[config.mk]
export PLATFORM = ihp-sg13g2
export DESIGN_NAME = io_input_ctrl
export DESIGN_NICKNAME = d
export VERILOG_FILES = /design/src/rtl/io_input_ctrl.sv
export SDC_FILE = /design/constraint.sdc
export NUM_CORES = 1
export LEC_CHECK = 0
export ABC_AREA = 1
export CAP_MARGIN = 20
export CORE_MARGIN = 20
export CORE_UTILIZATION = 55
export CTS_BUF_LIST = sg13g2_buf_2 sg13g2_buf_4 sg13g2_buf_8
export CTS_CLUSTER_DIAMETER = 40
export DETAILED_ROUTE_END_ITERATION = 10
export DONT_BUFFER_PORTS = 1
export GPL_TIMING_DRIVEN = 0
export PLACE_DENSITY = 0.8
export SETUP_SLACK_MARGIN = 0.4
export SYNTH_ARGS = -nofsm -noshare
export SYNTH_HDL_FRONTEND = slang
export SYNTH_SLANG_ARGS = --single-unit
[constraint.sdc]
create_clock -name io_clk -period 2.68 [get_ports io_clk]
set_input_delay 0.134 -clock io_clk [delete_from_list [all_inputs] [get_ports io_clk]]
set_output_delay 0.134 -clock io_clk [all_outputs]
set_load 0.02 [all_outputs]
[src/rtl/io_input_ctrl.sv]
// Memory-mapped input block: two 8-bit switch/key ports with synchronizer and
// debouncer, change-status register with read-to-clear, and a masked level interrupt.

module io_input_db #(
  parameter int unsigned DB_CYCLES = 4
) (
  input  logic       io_clk,
  input  logic       reset,
  input  logic [7:0] raw,
  output logic [7:0] stable,
  output logic       chg_set_c
);

  localparam int unsigned CNT_W = 8;
  localparam logic [CNT_W-1:0] CNT_MAX = CNT_W'(DB_CYCLES - 1);

  logic [7:0]       s1;
  logic [7:0]       s2;
  logic [7:0]       cand;
  logic [CNT_W-1:0] cnt;
  logic             at_max_c;
  logic             commit_c;

  assign at_max_c  = (cnt == CNT_MAX);
  assign commit_c  = (s2 == cand) && at_max_c;
  // Only a commit that actually moves the stable value is reported as a change.
  assign chg_set_c = commit_c && (cand != stable);

  always_ff @(posedge io_clk or posedge reset) begin
    if (reset) begin
      s1     <= 8'h00;
      s2     <= 8'h00;
      cand   <= 8'h00;
      cnt    <= '0;
      stable <= 8'h00;
    end else begin
      s1 <= raw;
      s2 <= s1;
      if (s2 != cand) begin
        cand <= s2;
        cnt  <= '0;
      end else if (at_max_c) begin
        // Counter holds at its limit; stable keeps being refreshed with cand.
        stable <= cand;
      end else begin
        cnt <= cnt + CNT_W'(1);
      end
    end
  end

endmodule

module io_input_ctrl #(
  parameter int unsigned DB_CYCLES = 4
) (
  input  logic        io_clk,
  input  logic        reset,
  input  logic [31:0] addr,
  input  logic        io_rd,
  input  logic        io_wr,
  input  logic [31:0] io_write_data,
  input  logic [7:0]  in_port0,
  input  logic [7:0]  in_port1,
  output logic [31:0] io_read_data,
  output logic        irq
);

  localparam logic [5:0] SEL_PORT0  = 6'b110000;
  localparam logic [5:0] SEL_PORT1  = 6'b110001;
  localparam logic [5:0] SEL_STATUS = 6'b110010;
  localparam logic [5:0] SEL_IER    = 6'b110011;

  logic [5:0] sel_c;
  logic [7:0] stable0;
  logic [7:0] stable1;
  logic [1:0] chg_set_c;
  logic [1:0] chg;
  logic [1:0] ier;
  logic       status_clr_c;
  logic       ier_wr_c;
  logic       unused_c;

  assign sel_c        = addr[7:2];
  assign status_clr_c = io_rd && (sel_c == SEL_STATUS);
  assign ier_wr_c     = io_wr && (sel_c == SEL_IER);
  assign unused_c     = ^{addr[31:8], addr[1:0], io_write_data[31:2]};

  io_input_db #(.DB_CYCLES(DB_CYCLES)) u_db0 (
    .io_clk    (io_clk),
    .reset     (reset),
    .raw       (in_port0),
    .stable    (stable0),
    .chg_set_c (chg_set_c[0])
  );

  io_input_db #(.DB_CYCLES(DB_CYCLES)) u_db1 (
    .io_clk    (io_clk),
    .reset     (reset),
    .raw       (in_port1),
    .stable    (stable1),
    .chg_set_c (chg_set_c[1])
  );

  // A new change on the same edge as a status read survives the clear.
  always_ff @(posedge io_clk or posedge reset) begin
    if (reset) begin
      chg <= 2'b00;
      ier <= 2'b00;
    end else begin
      chg <= (chg & ~{2{status_clr_c}}) | chg_set_c;
      if (ier_wr_c) begin
        ier <= io_write_data[1:0];
      end
    end
  end

  always_comb begin
    io_read_data = 32'h0000_0000;
    case (sel_c)
      SEL_PORT0:  io_read_data = {24'h00_0000, stable0};
      SEL_PORT1:  io_read_data = {24'h00_0000, stable1};
      SEL_STATUS: io_read_data = {30'h0000_0000, chg};
      SEL_IER:    io_read_data = {30'h0000_0000, ier};
      default:    io_read_data = 32'h0000_0000;
    endcase
  end

  assign irq = |(chg & ier);

endmodule

Yosys cells after proc, flatten, opt, wreduce, memory -nomap -nowiden

Index checks and enable logic that the tools add are counted.

Register bits after elaboration: 84
Bits in latches: 0
RAM bits: 0
Memory bits (read-only): 0
Memories: 0

Add/subtract/negate cells: 2
$mul: 0
Divide/modulo/power cells: 0
Order comparisons: 0
Equal/unequal tests: 14
Shift operators: 0
Multiplexer cells: 5
Bitwise logic cells: 6
Reductions and logical operators: 9

Operator list:

| cell                                                 | count |
|---|---|
| two-way mux 8 bit                                    | 4 |
| != test 8 bit                                        | 4 |
| one-hot mux 8 bit (4 select lines)                   | 1 |
| equality test 6 bit (second input constant)          | 4 |
| adder 8 x 1 -> 8 bit (second input constant)         | 2 |
| equality test 8 x 2 -> 1 bit (second input constant) | 2 |
| equality test 8 bit                                  | 2 |
| logical AND 1 bit                                    | 6 |
| bitwise AND 2 bit                                    | 2 |
| != test 2 bit (second input constant)                | 2 |
| AND reduction 2 bit                                  | 2 |
| NOT 1 bit                                            | 2 |
| NOT 2 bit                                            | 1 |
| bitwise OR 2 bit                                     | 1 |
| OR reduction 2 bit                                   | 1 |

Depth between registers and ports, before layout

Gate-level depths: netlist of run 1.

Depth after elaboration: 5
Mapped depth: 8
Depth with buffers taken out: 7

By module

Synthesis of run 1 repeated with hierarchy kept, for this count alone.

Cells, all modules: 378
Area total of the unflattened synthesis: 6671.5 um2

By module, submodules not included:

| module        | instances | cells each | area an instance (um2) |
|---|---|---|---|
| io_input_db   | 2         | 141        | 2894.0 |
| io_input_ctrl | 1         | 96         | 883.6 |

Worst setup path after synthesis of run 1

No wires, ideal clock.

Kind: flip-flop to flip-flop
Start: register u_db0.cnt[0]
End: register u_db0.stable[1]
Library setup time: 0.120 ns
Data arrival time: 0.818 ns
Setup slack: 1.742 ns
Cell stages (with the launch flop): 9
Buffers on the path: 1
Path through: dfrbpq_1 -> nand2_2 -> inv_2 -> nand3_1 -> nor2_2 -> nand3_1 -> buf_4 -> nand2_1 -> nand2_1

Word-level cells in the longest chain between the ends: 2

RTL lines:

| item                          | RTL line | text |
|---|---|---|
| start: declaration            | 20       | `logic [CNT_W-1:0] cnt;` |
| start signal: assignment      | 46       | `cnt <= cnt + CNT_W'(1);` |
| equality test 8 x 2 -> 1 bit  | 24       | `assign at_max_c = (cnt == CNT_MAX);` |
| AND reduction 2 bit (no line) | n/a      |  |
| end signal: assignment        | 44       | `stable <= cand;` |
| end: declaration              | 10       | `output logic [7:0] stable,` |

No other way between the ends.
A chain may end at the register's enable or synchronous reset.

Worst setup path after layout of run 1

Start: register u_db1.cnt[0]
End: register u_db1.stable[7]

Word-level cells in the longest chain between the ends: 2

RTL lines:

| item                          | RTL line |
|---|---|
| start: declaration            | 20 |
| start signal: assignment      | 46 |
| equality test 8 x 2 -> 1 bit  | 24 |
| AND reduction 2 bit (no line) | n/a |
| end signal: assignment        | 44 |
| end: declaration              | 10 |

No other way between the ends.

==> Implementation_results.wiki, run 1 <==
{| class="wikitable"
! Metric !! Value
|-
| Overall die width || between 150 and 200 um
|-
| Detailed-routing iteration count for the pre-antenna-repair pass || 4
|-
| Filler Cells Inserted || 525
|-
| Area occupied by multi-input gates || 2060 um2
|-
| Net switching power || 0.000400 W
|-
| Storage element area || 4120 um2
|-
| Number of antenna violations at the first check in global routing || 0
|-
| Row Count || 28
|-
| Crit Path Category || reg -> reg
|-
| Clock tree from TritonCTS || done
|-
| Clk network pwr share || 29.6%
|-
| Sw frac || ~15%
|-
| Number of max-fanout violations in the final report || 1
|-
| Final Critical Period || between 1 and 1.5 ns
|-
| Count of port buffers added during placement || 0
|-
| Final worst path period share || 51.5%
|-
| Remaining global-route overflow || 0
|-
| Timing-limited maximum frequency || 724 MHz
|-
| First-pass GRT wire length || ~17000 um
|-
| Total via count after detailed routing || 2572
|-
| Max cap viols || 0
|-
| Clk sinks || 84
|-
| Finished Layout Cells || 487
|-
| Ratio of cells with drive above 1 in the final layout || 5.95%
|-
| Deepest level of the CTS H-tree || 4
|-
| Placer Congestion || 0.511
|-
| Share of total power in combinational logic || 4.5%
|-
| RSZ-0062 raised after global routing || false
|-
| Detailed-route DRC error count || 0
|-
| Per-instance average area after synthesis || 17.2 um2
|-
| Global routing usage summed across all routing layers || 6.66%
|-
| Post-detailed-placement half-perimeter wirelength || 7770 um
|-
| Final setup violating endpoints || 0
|-
| Highest net fanout along the worst path || 8
|-
| Pin slew with the least headroom to its limit || 0.370 ns
|-
| Pin count of the biggest net entering global routing || 17
|-
| Routed Antenna Nets || 0
|-
| Max_slew headroom || 85.2%
|-
| Count of inserted antenna diode cells || 0
|-
| Placed Cells incl. Taps || 437
|-
| Core ar. || 11700 um2
|-
| Effective utilization at floorplan || ~58%
|-
| Largest voltage drop on the vdd net || 4.86 mV
|-
| Full die area || 22700 um2
|-
| Data required time of the worst path || 2.90 ns
|-
| Clk slew on worst S/H paths || 0.03 ns
|-
| CTS Hold Buffers Added || 21
|-
| Post-Route Skew || 0.00342 ns
|-
| Sequential group share of total power || 65.9%
|-
| Power density normalized to cell area || between 300 and 400 nW/um2
|-
| Sort of element at the start of the critical path || register
|-
| Postcts setup bufs || 0
|-
| Static leakage || 293 nW
|-
| Chip Height || around 150 um
|-
| Metal3 WL || 4800 um
|-
| Post-Route Setup TNS || 0 ns
|-
| Seq cells post-synth || 84
|-
| Internal || 0.00223 W
|-
| Clock root cell || buf_4
|-
| Layout net count || 561
|-
| HP Class || in -> reg
|-
| Number of buffers on the longest clock path || 2
|-
| Final wirelength || between 10000 and 15000 um
|-
| Pins over their slew limit || 0
|-
| Amount of wire on Metal4 after detailed routing || around 210 um
|-
| Sequential-to-total area share from yosys stat || 61.1%
|-
| Data arrival time at the worst-slack endpoint || 1.60 ns
|-
| Via count of the first global-routing pass || ~2.6k
|-
| Count of cells resized by post-cts repair || 0
|-
| Number of design-rule violations left by the first detailed-router iteration || 134
|-
| Violated checks || max-fanout violations
|-
| Clock buffer count from CTS || 17
|-
| Vias/cell || 5.28
|-
| Average wire per cell in the routed design || between 20 and 25 um
|-
| Yosys warns || 1
|-
| Endpoint kind of the worst setup timing path || register
|-
| Area grow syn2layout || 16.6%
|-
| Gate count after technology mapping || roughly 400
|-
| Final Hold Viols || 0
|-
| Routed Metal2 length || 5480 um
|-
| Count of inserted tapcells || 0
|-
| Io pins || 117
|-
| Distinct cell type count of the synthesized netlist || 22
|-
| Outcome || complete, but fails checks
|-
| Area of the mapped netlist || 6740 um2
|-
| Latest clock arrival within the worst-skew pair || roughly 0.34 ns
|}
==> worst paths after layout <==
kind,start,endpoint,slack [ns],depth (start not counted)
setup / recovery,u_db1.cnt[0],u_db1.stable[7],1.30,10
hold / removal,addr[3],chg[1],0.08,5
setup reg to reg,u_db1.cnt[0],u_db1.stable[7],1.30,10
hold reg to reg,u_db1.s1[6],u_db1.s2[6],0.19,0
max in group asynchronous,reset,ier[1],2.11,4
min in group asynchronous,reset,u_db1.s2[3],0.19,3
==> sequential cells by signal, summed over array words and instances, names as in the netlist, 8 cells and up <==
name and flops:
u_db0.stable 8, u_db0.s2 8, u_db1.cnt 8, u_db1.cand 8, u_db1.s1 8, u_db1.stable 8
u_db0.cand 8, u_db0.cnt 8, u_db0.s1 8, u_db1.s2 8
==> cell type report <==
cell class	instances	share of cell area, %
multi-input cells	224	26.2
plain buffers	46	4.48
clock buffers	17	4.99
flip-flops and latches	84	52.4
repair buffers	42	6.30
inverters	38	2.68
clock inverters	12	0.831
tie cells	24	2.22
==> Yosys cell counts (all sizes together) <==
| cell | number | area [um2] |
|---|---|---|
| and3 | 1 | 12.7 |
| inv | 38 | 210 |
| dfrbpq | 84 | 4120 |
| nor3 | 9 | 81.6 |
| tielo | 1 | 7.26 |
| nor2 | 39 | 290 |
| o21ai | 14 | 127 |
| xnor2 | 31 | 450 |
| and2 | 2 | 18.1 |
| xor2 | 8 | 116 |
| nor2b | 1 | 9.07 |
| a22oi | 4 | 43.4 |
| buf | 46 | 352 |
| nand2 | 85 | 631 |
| a21oi | 3 | 27.2 |
| nand3 | 26 | 236 |
| nand3b | 1 | 12.7 |
==> layout by cell type, fill, tap and decap left out <==
cell and instances:
buf_2 2, nand2_2 4, buf_1 63, dfrbpq_1 84, dlygate4sd3_1 21, tielo 24
nor2_2 2, and3_1 1, xor2_1 8, nand2_1 81, o21ai_1 14, buf_4 3
and2_1 2, nor2_1 37, xnor2_1 31, nand3_1 26, a22oi_1 4, buf_8 16
nor2b_1 1, inv_2 2, a21oi_1 3, nand3b_1 1, nor3_1 9, inv_1 48
==> power groups by stage <==
stage | sequential [W] | combinational [W] | clock (W)
global placement | 0.00176 | 0.0000854 | 0
CTS | 0.00174 | 0.000115 | 0.000798
detailed placement | 0.00175 | 0.0000939 | 0
floorplan | 0.00175 | 0.0000774 | 0
global route | 0.00174 | 0.000130 | 0.000846
finish | 0.00174 | 0.000118 | 0.000781
==> per-layer routing <==
| metal | global-route usage (%) | share of wire [%] | vias up |
|---|---|---|---|
| Metal5 | 0 | 0 | - |
| Metal4 | 0 | 2.0 | 0 |
| Metal3 | 10.5 | 46 | 47 |
| Metal2 | 16.8 | 52 | 1113 |
| Metal1 | - | - | 1412 |
==> through the flow <==
stage	total power [W]	setup slack [ns]	area (um2)	utilization, %	hold WS, ns
floorplan	0.00183	0.883	6910	-	0.166
global placement	0.00184	0.459	6910	59.1	0.166
detailed placement	0.00185	1.35	7060	60.4	0.166
CTS	0.00265	1.33	7860	67.3	0.0701
global route	0.00271	1.23	7860	67.3	0.0782
finish	0.00264	1.30	7860	67.3	0.0850
==> worst max-delay path, cell delays in order (launching register included) <==
cell      delay, ns
dfrbpq_1       0.21
nand2_2        0.07
inv_2          0.04
nand3_1        0.11
nor2_2         0.10
buf_1          0.20
nand3_1        0.13
buf_4          0.10
buf_1          0.16
nand2_1        0.07
nand2_1        0.07
==> logic make-up (layout without fill, tap and decap cells) <==
kind of cell	Yosys count	in the layout	share of synthesized area (%)
compound gates	21	21	2.93
xor+xnor	39	39	8.40
other cells	1	24	0.108
simple gates	164	164	19.2
buf+inv	84	155	8.34
flops	84	84	61.1
Power figures use the tool's default switching activity.
==> run 2: changes to the inputs <==
- clock period: 2.68 -> 1.4 ns (I/O delays scaled with it)
==> run 2 against run 1 <==
  * The run still ends with max-fanout violations unresolved
  * Flip-flop and latch count unchanged
  * Critical path depth did not move
  * Wire length is 12% higher
  * Total power up 92%
  * First-iteration DRC count is 51% higher
  * Clock power rose by 92%
==> Implementation_results.wiki, run 2 (synthesized netlist as in run 1, its figures left out) <==
{| class="wikitable"
! Metric !! Value
|-
| Outcome || complete, but fails checks
|-
| Violated checks || max-fanout violations
|-
| Remaining global-route overflow || 0 (unchanged)
|-
| Number of buffer and inverter stages on the critical path || 5 (+1)
|-
| Final Hold Viols || 0 (unchanged)
|-
| Leading cell type in the layout, fill and taps excluded || buf_1
|-
| Most frequent cells in the layout || buf_1, dfrbpq_1, nand2_1
|-
| Final wirelength || 11700 um (+12%)
|-
| Overall die width || 151 um (unchanged)
|-
| Internal || 0.00429 W (+92%)
|-
| Endpoint kind of the worst setup timing path || register
|-
| Layout net count || 595 (+6.1%)
|-
| Latest clock arrival within the worst-skew pair || 0.34 ns (about the same)
|-
| Most Used Layer, Global Route || Metal2
|-
| Power density normalized to cell area || 602 nW/um2 (+80%)
|-
| Kind of cell adding the most delay to the critical path || buffers and inverters
|-
| Routed Antenna Nets || 0 (unchanged)
|-
| Post-Route Skew || 0.00631 ns (+0.00289 ns)
|-
| Post-Route Setup TNS || 0 ns (unchanged)
|-
| Number of buffers on the longest clock path || 2 (unchanged)
|-
| Clk network pwr share || 29.6% (about the same)
|-
| Count of port buffers added during placement || 0 (unchanged)
|-
| Core ar. || 11700 um2 (unchanged)
|-
| Largest voltage drop on the vdd net || 7.10 mV (+46%)
|-
| Final Critical Period || 1.17 ns (-0.207 ns)
|-
| Global routing usage summed across all routing layers || 7.30% (+0.64 points)
|-
| Io pins || 117 (unchanged)
|-
| Full die area || 22700 um2 (unchanged)
|-
| Sort of element at the start of the critical path || register
|-
| Sw frac || 15.4% (+0.17 points)
|-
| Slowest cell on the critical path || dfrbpq_2
|-
| Number of design-rule violations left by the first detailed-router iteration || 203 (+51%)
|-
| Average wire per cell in the routed design || 22.5 um (+4.6%)
|-
| Pin count of the biggest net entering global routing || 17 (unchanged)
|-
| Deepest level of the CTS H-tree || 4 (unchanged)
|-
| Data arrival time at the worst-slack endpoint || 1.38 ns (-0.22 ns)
|-
| Number of max-fanout violations in the final report || 1 (unchanged)
|-
| Clk sinks || 84 (unchanged)
|-
| GR Layer Usage Metal3 || 10.4% (-0.11 points)
|-
| Count of inserted tapcells || 0 (unchanged)
|-
| Clock root cell || buf_4
|-
| First-pass GRT wire length || 18300 um (+10%)
|-
| Sequential group share of total power || 65.8% (about the same)
|-
| Pins over their slew limit || 0 (unchanged)
|-
| Data required time of the worst path || 1.61 ns (-1.29 ns)
|-
| Detailed-routing iteration count for the pre-antenna-repair pass || 4 (unchanged)
|-
| Via count of the first global-routing pass || 2829 (+8.4%)
|-
| Final worst path period share || 83.8% (+32 points)
|-
| RSZ-0062 raised after global routing || true
|-
| Final design area excluding fillers || 8420 um2 (+7.2%)
|-
| Static leakage || 273 nW (-7.0%)
|-
| Area grow syn2layout || 25.0%
|-
| Metal2 Track Usage GR || 19.9% (+3.1 points)
|-
| Most Frequent Cell on Critical Path || buf_1
|-
| Detailed-route DRC error count || 0 (unchanged)
|-
| Placer Congestion || 0.510 (-0.27%)
|-
| Effective utilization at floorplan || 57.7% (unchanged)
|-
| Crit Path Category || reg -> reg
|-
| Chip Height || 151 um (unchanged)
|-
| Global routing usage on Metal4 || 0% (unchanged)
|-
| Final setup violating endpoints || 0 (unchanged)
|-
| HP Class || in -> async
|-
| Max_slew headroom || 85.4% (+0.19 points)
|-
| Finished Layout Cells || 521 (+7.0%)
|-
| Count of inserted antenna diode cells || 0 (unchanged)
|-
| Number of antenna violations at the first check in global routing || 0 (unchanged)
|-
| Post-detailed-placement half-perimeter wirelength || 7860 um (+1.2%)
|-
| Share of total power in combinational logic || 4.6% (about the same)
|-
| Placed Area || 7070 um2 (about the same)
|-
| Max cap viols || 0 (unchanged)
|-
| Net switching power || 0.000779 W (+95%)
|-
| Clock tree from TritonCTS || done
|-
| Clock buffer count from CTS || 17 (unchanged)
|-
| Timing-limited maximum frequency || 852 MHz (+18%)
|-
| Row Count || 28 (unchanged)
|-
| Crit-path cells || nand2_2, inv_2, nand3_1, buf_1, buf_1, buf_1, buf_2, o21ai_1, o21ai_1, nor2_1
|-
| Placed Cells incl. Taps || 437 (unchanged)
|-
| Ratio of cells with drive above 1 in the final layout || 18.4% (+12 points)
|-
| Largest stage delay, worst path || 0.19 ns (-0.02 ns)
|-
| Clk slew on worst S/H paths || 0.04 ns (about the same)
|-
| Vias/cell || 5.27 (-0.27%)
|-
| Highest net fanout along the worst path || 2 (-6)
|-
| Pin slew with the least headroom to its limit || 0.365 ns (-0.00475 ns)
|-
| Total via count after detailed routing || 2744 (+6.7%)
|}
[run 2: cell types whose count changed in the layout (fill, tap and decap cells not counted), moves of 2 or more]
cell      change
buf_1        +20
buf_16        +2
buf_2         +7
buf_8         +4
dfrbpq_1     -22
dfrbpq_2     +22
inv_1         -3
inv_2         +2
nand2_1      -22
nand2_2      +22
nor2_1        -5
nor2_2        +5
[run 2: final cells by class]
type | instances | area [um2]
Tie cell | 24 | 174
Timing Repair Buffer | 76 | 904
Clock buffer | 17 | 392
Clock inverter | 12 | 65.3
Inverter | 38 | 220
Fill cell | 474 | 3260
Multi-Input combinational cell | 224 | 2160
Sequential cell | 84 | 4150
Buffer | 46 | 352
[run 2: timing repair]
action | in CTS | in global routing
setup buffers | 26 | 8
hold endpoints to repair | 20 | 0
setup endpoints to repair | 25 | 35
hold buffers | 21 | 0
gates cloned | 0 | 0
pin swaps | 12 | 21
gates resized for setup | 43 | 37
[run 2: worst paths after layout]
kind	from	to	slack (ns)	cells past startpoint
max in group asynchronous	reset	u_db1.cnt[0]	0.77	4
min in group io_clk	addr[3]	chg[1]	0.03	5
max reg2reg	u_db0.cnt[1]	u_db0.cnt[1]	0.23	10
min reg2reg	u_db1.s1[0]	u_db1.s2[0]	0.19	0
max	u_db0.cnt[1]	u_db0.cnt[1]	0.23	10
min	reset	u_db1.cnt[3]	0.02	2
[run 2: worst reg2reg max path, stage delays in order (launching register included)]
cell	delay, ns
dfrbpq_2	0.19
nand2_2	0.06
inv_2	0.04
nand3_1	0.10
buf_1	0.09
buf_1	0.07
buf_1	0.07
buf_2	0.07
o21ai_1	0.18
o21ai_1	0.09
nor2_1	0.08
[run 2: per-stage QoR]
stage                     hold WS (ns)  total power [W]  setup WS [ns]  utilization [%]
after floorplan                  0.102          0.00349          0.462                -
after global placement           0.102          0.00352          0.339             59.2
after detailed placement         0.102          0.00354         0.0694             60.5
after CTS                       0.0153          0.00508          0.329             70.4
after global routing            0.0178          0.00522          0.180             72.1
final                           0.0189          0.00507          0.227             72.1
[run 2: metal layers]
layer   vias up  wire length (um)
Metal1     1483                 -
Metal2     1183              6440
Metal3       78              4890
Metal4        0               417
Metal5        -                 0
[run 2: power by group through the flow]
stage	Combinational, W	Sequential (W)	Clock [W]
floorplan	0.000148	0.00334	0
global placement	0.000164	0.00335	0
detailed placement	0.000180	0.00336	0
CTS	0.000222	0.00333	0.00153
global route	0.000262	0.00334	0.00162
finish	0.000234	0.00333	0.00150
==> run 3: changes to the inputs <==
- clock period: 1.4 -> 1.2 ns (I/O delays scaled with it)
==> run 3 against run 2 <==
  * First-iteration DRC count down 13%
  * Clock power up 21%
  * Highest routed layer is now Metal5
  * Core utilization up 5.3 points
  * Largest power group unchanged
  * Critical path type unchanged
  * The flow finishes with violations (max-fanout violations, negative setup slack)
  * Final cell count up 6.7%
  * Largest cell class unchanged
  * Fmax down 3.6%
  * Worst hold slack worse by 0.013 ns
  * Design area up 7.3%
  * Critical endpoint is now u_db0.stable[4]
  * Clock-buffer cell count up 1
  * Sequential share of layout area down 3.1 points
  * Via count up 14%
  * Non-clock buffer count up 34
  * Flip-flop and latch count unchanged
==> Implementation_results.wiki, run 3 (synthesized netlist as in run 1, its figures left out) <==
{| class="wikitable"
! Metric !! Value
|-
| Number of antenna violations at the first check in global routing || 0 (unchanged)
|-
| Io pins || 117 (unchanged)
|-
| Final setup violating endpoints || 3 (+3)
|-
| Dpl ws || -0.140 ns (-0.209 ns)
|-
| Depth of the worst register-to-register path || 11 (+1)
|-
| Largest stage delay, worst path || 0.19 ns (about the same)
|-
| Effective utilization at floorplan || 57.7% (unchanged)
|-
| Worst R2R Start || u_db0.cnt[1]
|-
| Crit-path cells || nand2_2, inv_2, buf_1, nand3_1, nor2_2, buf_1, buf_1, buf_1, buf_2, nand3_1, nand2_1
|-
| Clk sinks || 84 (unchanged)
|-
| Routed Antenna Nets || 0 (unchanged)
|-
| Endpoint of the worst hold-timing path || ier[0]
|-
| Clock root cell || buf_4
|-
| Remaining global-route overflow || 0 (unchanged)
|-
| Detailed-routing iteration count for the pre-antenna-repair pass || 4 (unchanged)
|-
| Final worst path period share || 101% (+18 points)
|-
| Final Hold Viols || 0 (unchanged)
|-
| Count of port buffers added during placement || 0 (unchanged)
|-
| Worst slack on hold paths || 0.00632 ns (-0.0126 ns)
|-
| Final Critical Period || 1.22 ns (+0.0443 ns)
|-
| Clock tree from TritonCTS || done
|-
| Count of inserted antenna diode cells || 0 (unchanged)
|-
| Area occupied by multi-input gates || 2310 um2 (+7.0%)
|-
| Sort of element at the start of the critical path || register
|-
| Filler Cells Inserted || 408 (-14%)
|-
| Latest clock arrival within the worst-skew pair || 0.34 ns (about the same)
|-
| Timing-limited maximum frequency || 821 MHz (-3.6%)
|-
| Internal || 0.00503 W (+17%)
|-
| Via count of the first global-routing pass || 2944 (+4.1%)
|-
| Chip Height || 151 um (unchanged)
|-
| Net switching power || 0.000963 W (+24%)
|-
| Crit Path Category || reg -> reg
|-
| Clock buffer count from CTS || 17 (unchanged)
|-
| Average wire per cell in the routed design || 25.0 um (+11%)
|-
| Most Frequent Cell on Critical Path || buf_1
|-
| Deepest level of the CTS H-tree || 4 (unchanged)
|-
| Setup ws final || -0.0174 ns (-0.244 ns)
|-
| Slowest cell on the critical path || dfrbpq_2
|-
| Number of max-fanout violations in the final report || 1 (unchanged)
|-
| Layout net count || 629 (+5.7%)
|-
| Post-detailed-placement half-perimeter wirelength || 7900 um (+0.53%)
|-
| Clk slew on worst S/H paths || 0.03 ns (about the same)
|-
| Count of inserted tapcells || 0 (unchanged)
|-
| Data required time of the worst path || 1.41 ns (-0.20 ns)
|-
| Leading cell type in the layout, fill and taps excluded || buf_1
|-
| Sw frac || 16.1% (+0.71 points)
|-
| Final wirelength || 13900 um (+18%)
|-
| Violated checks || max-fanout violations, negative setup slack
|-
| RSZ-0062 raised after global routing || true
|-
| First-pass GRT wire length || 19500 um (+6.7%)
|-
| Area grow syn2layout || 34.1%
|-
| Internal reg-to-reg setup slack || -0.02 ns (-0.24 ns)
|-
| Startpoint of the most critical hold path || addr[3]
|-
| Capture instance of the worst register-to-register path || u_db0.stable[4]
|-
| Most frequent cells in the layout || buf_1, nand2_1, dfrbpq_1
|-
| Sequential group share of total power || 65.0% (-0.8 points)
|-
| Largest voltage drop on the vdd net || 11.8 mV (+66%)
|-
| Max_slew headroom || 86.0% (+0.59 points)
|-
| Post-Route Skew || 0.00718 ns (+0.000865 ns)
|-
| Core ar. || 11700 um2 (unchanged)
|-
| Full die area || 22700 um2 (unchanged)
|-
| Power density normalized to cell area || 663 nW/um2 (+10%)
|-
| HP Class || in -> reg
|-
| Pins over their slew limit || 0 (unchanged)
|-
| Ratio of cells with drive above 1 in the final layout || 28.8% (+10 points)
|-
| Data arrival time at the worst-slack endpoint || 1.43 ns (+0.05 ns)
|-
| Pin count of the biggest net entering global routing || 17 (unchanged)
|-
| Highest net fanout along the worst path || 2 (unchanged)
|-
| Total via count after detailed routing || 3118 (+14%)
|-
| Hold depth || 3
|-
| Static leakage || 251 nW (-7.9%)
|-
| Vias/cell || 5.61 (+6.5%)
|-
| Number of design-rule violations left by the first detailed-router iteration || 176 (-13%)
|-
| Placer Congestion || 0.500 (-2.0%)
|-
| Detailed-route DRC error count || 0 (unchanged)
|-
| Outcome || complete, but fails checks
|-
| Max cap viols || 0 (unchanged)
|-
| Storage element area || 4180 um2 (+0.65%)
|-
| Global routing usage summed across all routing layers || 7.70% (+0.39 points)
|-
| Overall die width || 151 um (unchanged)
|-
| Pin slew with the least headroom to its limit || 0.351 ns (-0.0148 ns)
|-
| Number of buffers on the longest clock path || 2 (unchanged)
|-
| Clk network pwr share || 30.1% (+0.5 points)
|-
| Share of total power in combinational logic || 4.8% (+0.2 points)
|-
| Endpoint kind of the worst setup timing path || register
|-
| Row Count || 28 (unchanged)
|}
run 3: cell count changes in the layout (fill, tap and decap cells not counted), moves of 10 or more:
cell      previous run  this run
buf_1               83       114
dfrbpq_1            62        47
dfrbpq_2            22        37
inv_1               45        35
nor2_2               7        20
nand2_2             26        37
nor2_1              32        19
nand2_1             59        48
run 3: worst max-delay path by stage:
stage | startpoint | to | depth (start not counted) | slack (ns)
floorplan | u_db0.cnt[1] | u_db0.stable[2] | 8 | 0.28
global placement | u_db0.cnt[1] | u_db0.stable[2] | 8 | 0.15
detailed placement | u_db1.cnt[0] | u_db1.stable[2] | 10 | -0.14
CTS | u_db0.cnt[0] | u_db0.stable[6] | 10 | 0.17
global route | u_db0.cnt[1] | u_db0.cnt[1] | 13 | -0.12
finish | u_db0.cnt[1] | u_db0.stable[4] | 11 | -0.02
run 3: per-stage QoR:
stage	utilization (%)	std cells	cell area, um2	TNS, ns	power [W]
2_1_floorplan	-	416	6990	0	0.00408
5_1_grt	77.4	556	9040	-0.622	0.00616
3_3_place_gp	59.8	416	6990	0	0.00411
6_report	77.4	556	9040	-0.0313	0.00599
4_1_cts	73.8	534	8620	0	0.00596
3_5_place_dp	61.1	437	7150	-1.75	0.00414
run 3: critical path, delay by kind of cell, from the launching register on:
family,cells,cell delay [ns]
AND/OR/NAND/NOR,5,0.49
buffers and inverters,6,0.41
flip-flops,1,0.19
run 3: layer usage:
layer | vias up | GRT usage [%] | wire, um
Metal1 | 1547 | - | -
Metal2 | 1428 | 20.5 | 7520
Metal3 | 141 | 11.3 | 5610
Metal4 | 2 | 0.0619 | 773
Metal5 | - | 0 | 7
run 3: power groups by stage:
stage,Clock (W),Sequential [W],Combinational (W)
2_1_floorplan,0,0.00390,0.000177
3_3_place_gp,0,0.00391,0.000196
3_5_place_dp,0,0.00392,0.000216
4_1_cts,0.00181,0.00389,0.000266
5_1_grt,0.00194,0.00390,0.000321
6_report,0.00181,0.00390,0.000290
run 3: timing repair:
action / 4_1_cts / 5_1_grt
endpoints found under the setup margin: 42 / 43
endpoints found under the hold margin: 20 / 0
cloned: 0 / 0
pin swaps: 39 / 29
hold buffers: 20 / 0
gates resized for setup: 81 / 50
setup buffers: 47 / 22
run 3: layout make-up:
class / instances / share of cell area, %
Inverter: 38 / 2.71
Clock inverter: 12 / 0.722
Multi-Input combinational cell: 224 / 25.6
Clock buffer: 18 / 4.44
Buffer: 46 / 4.23
Tie cell: 24 / 1.93
Sequential cell: 84 / 46.3
Timing Repair Buffer: 110 / 14.1
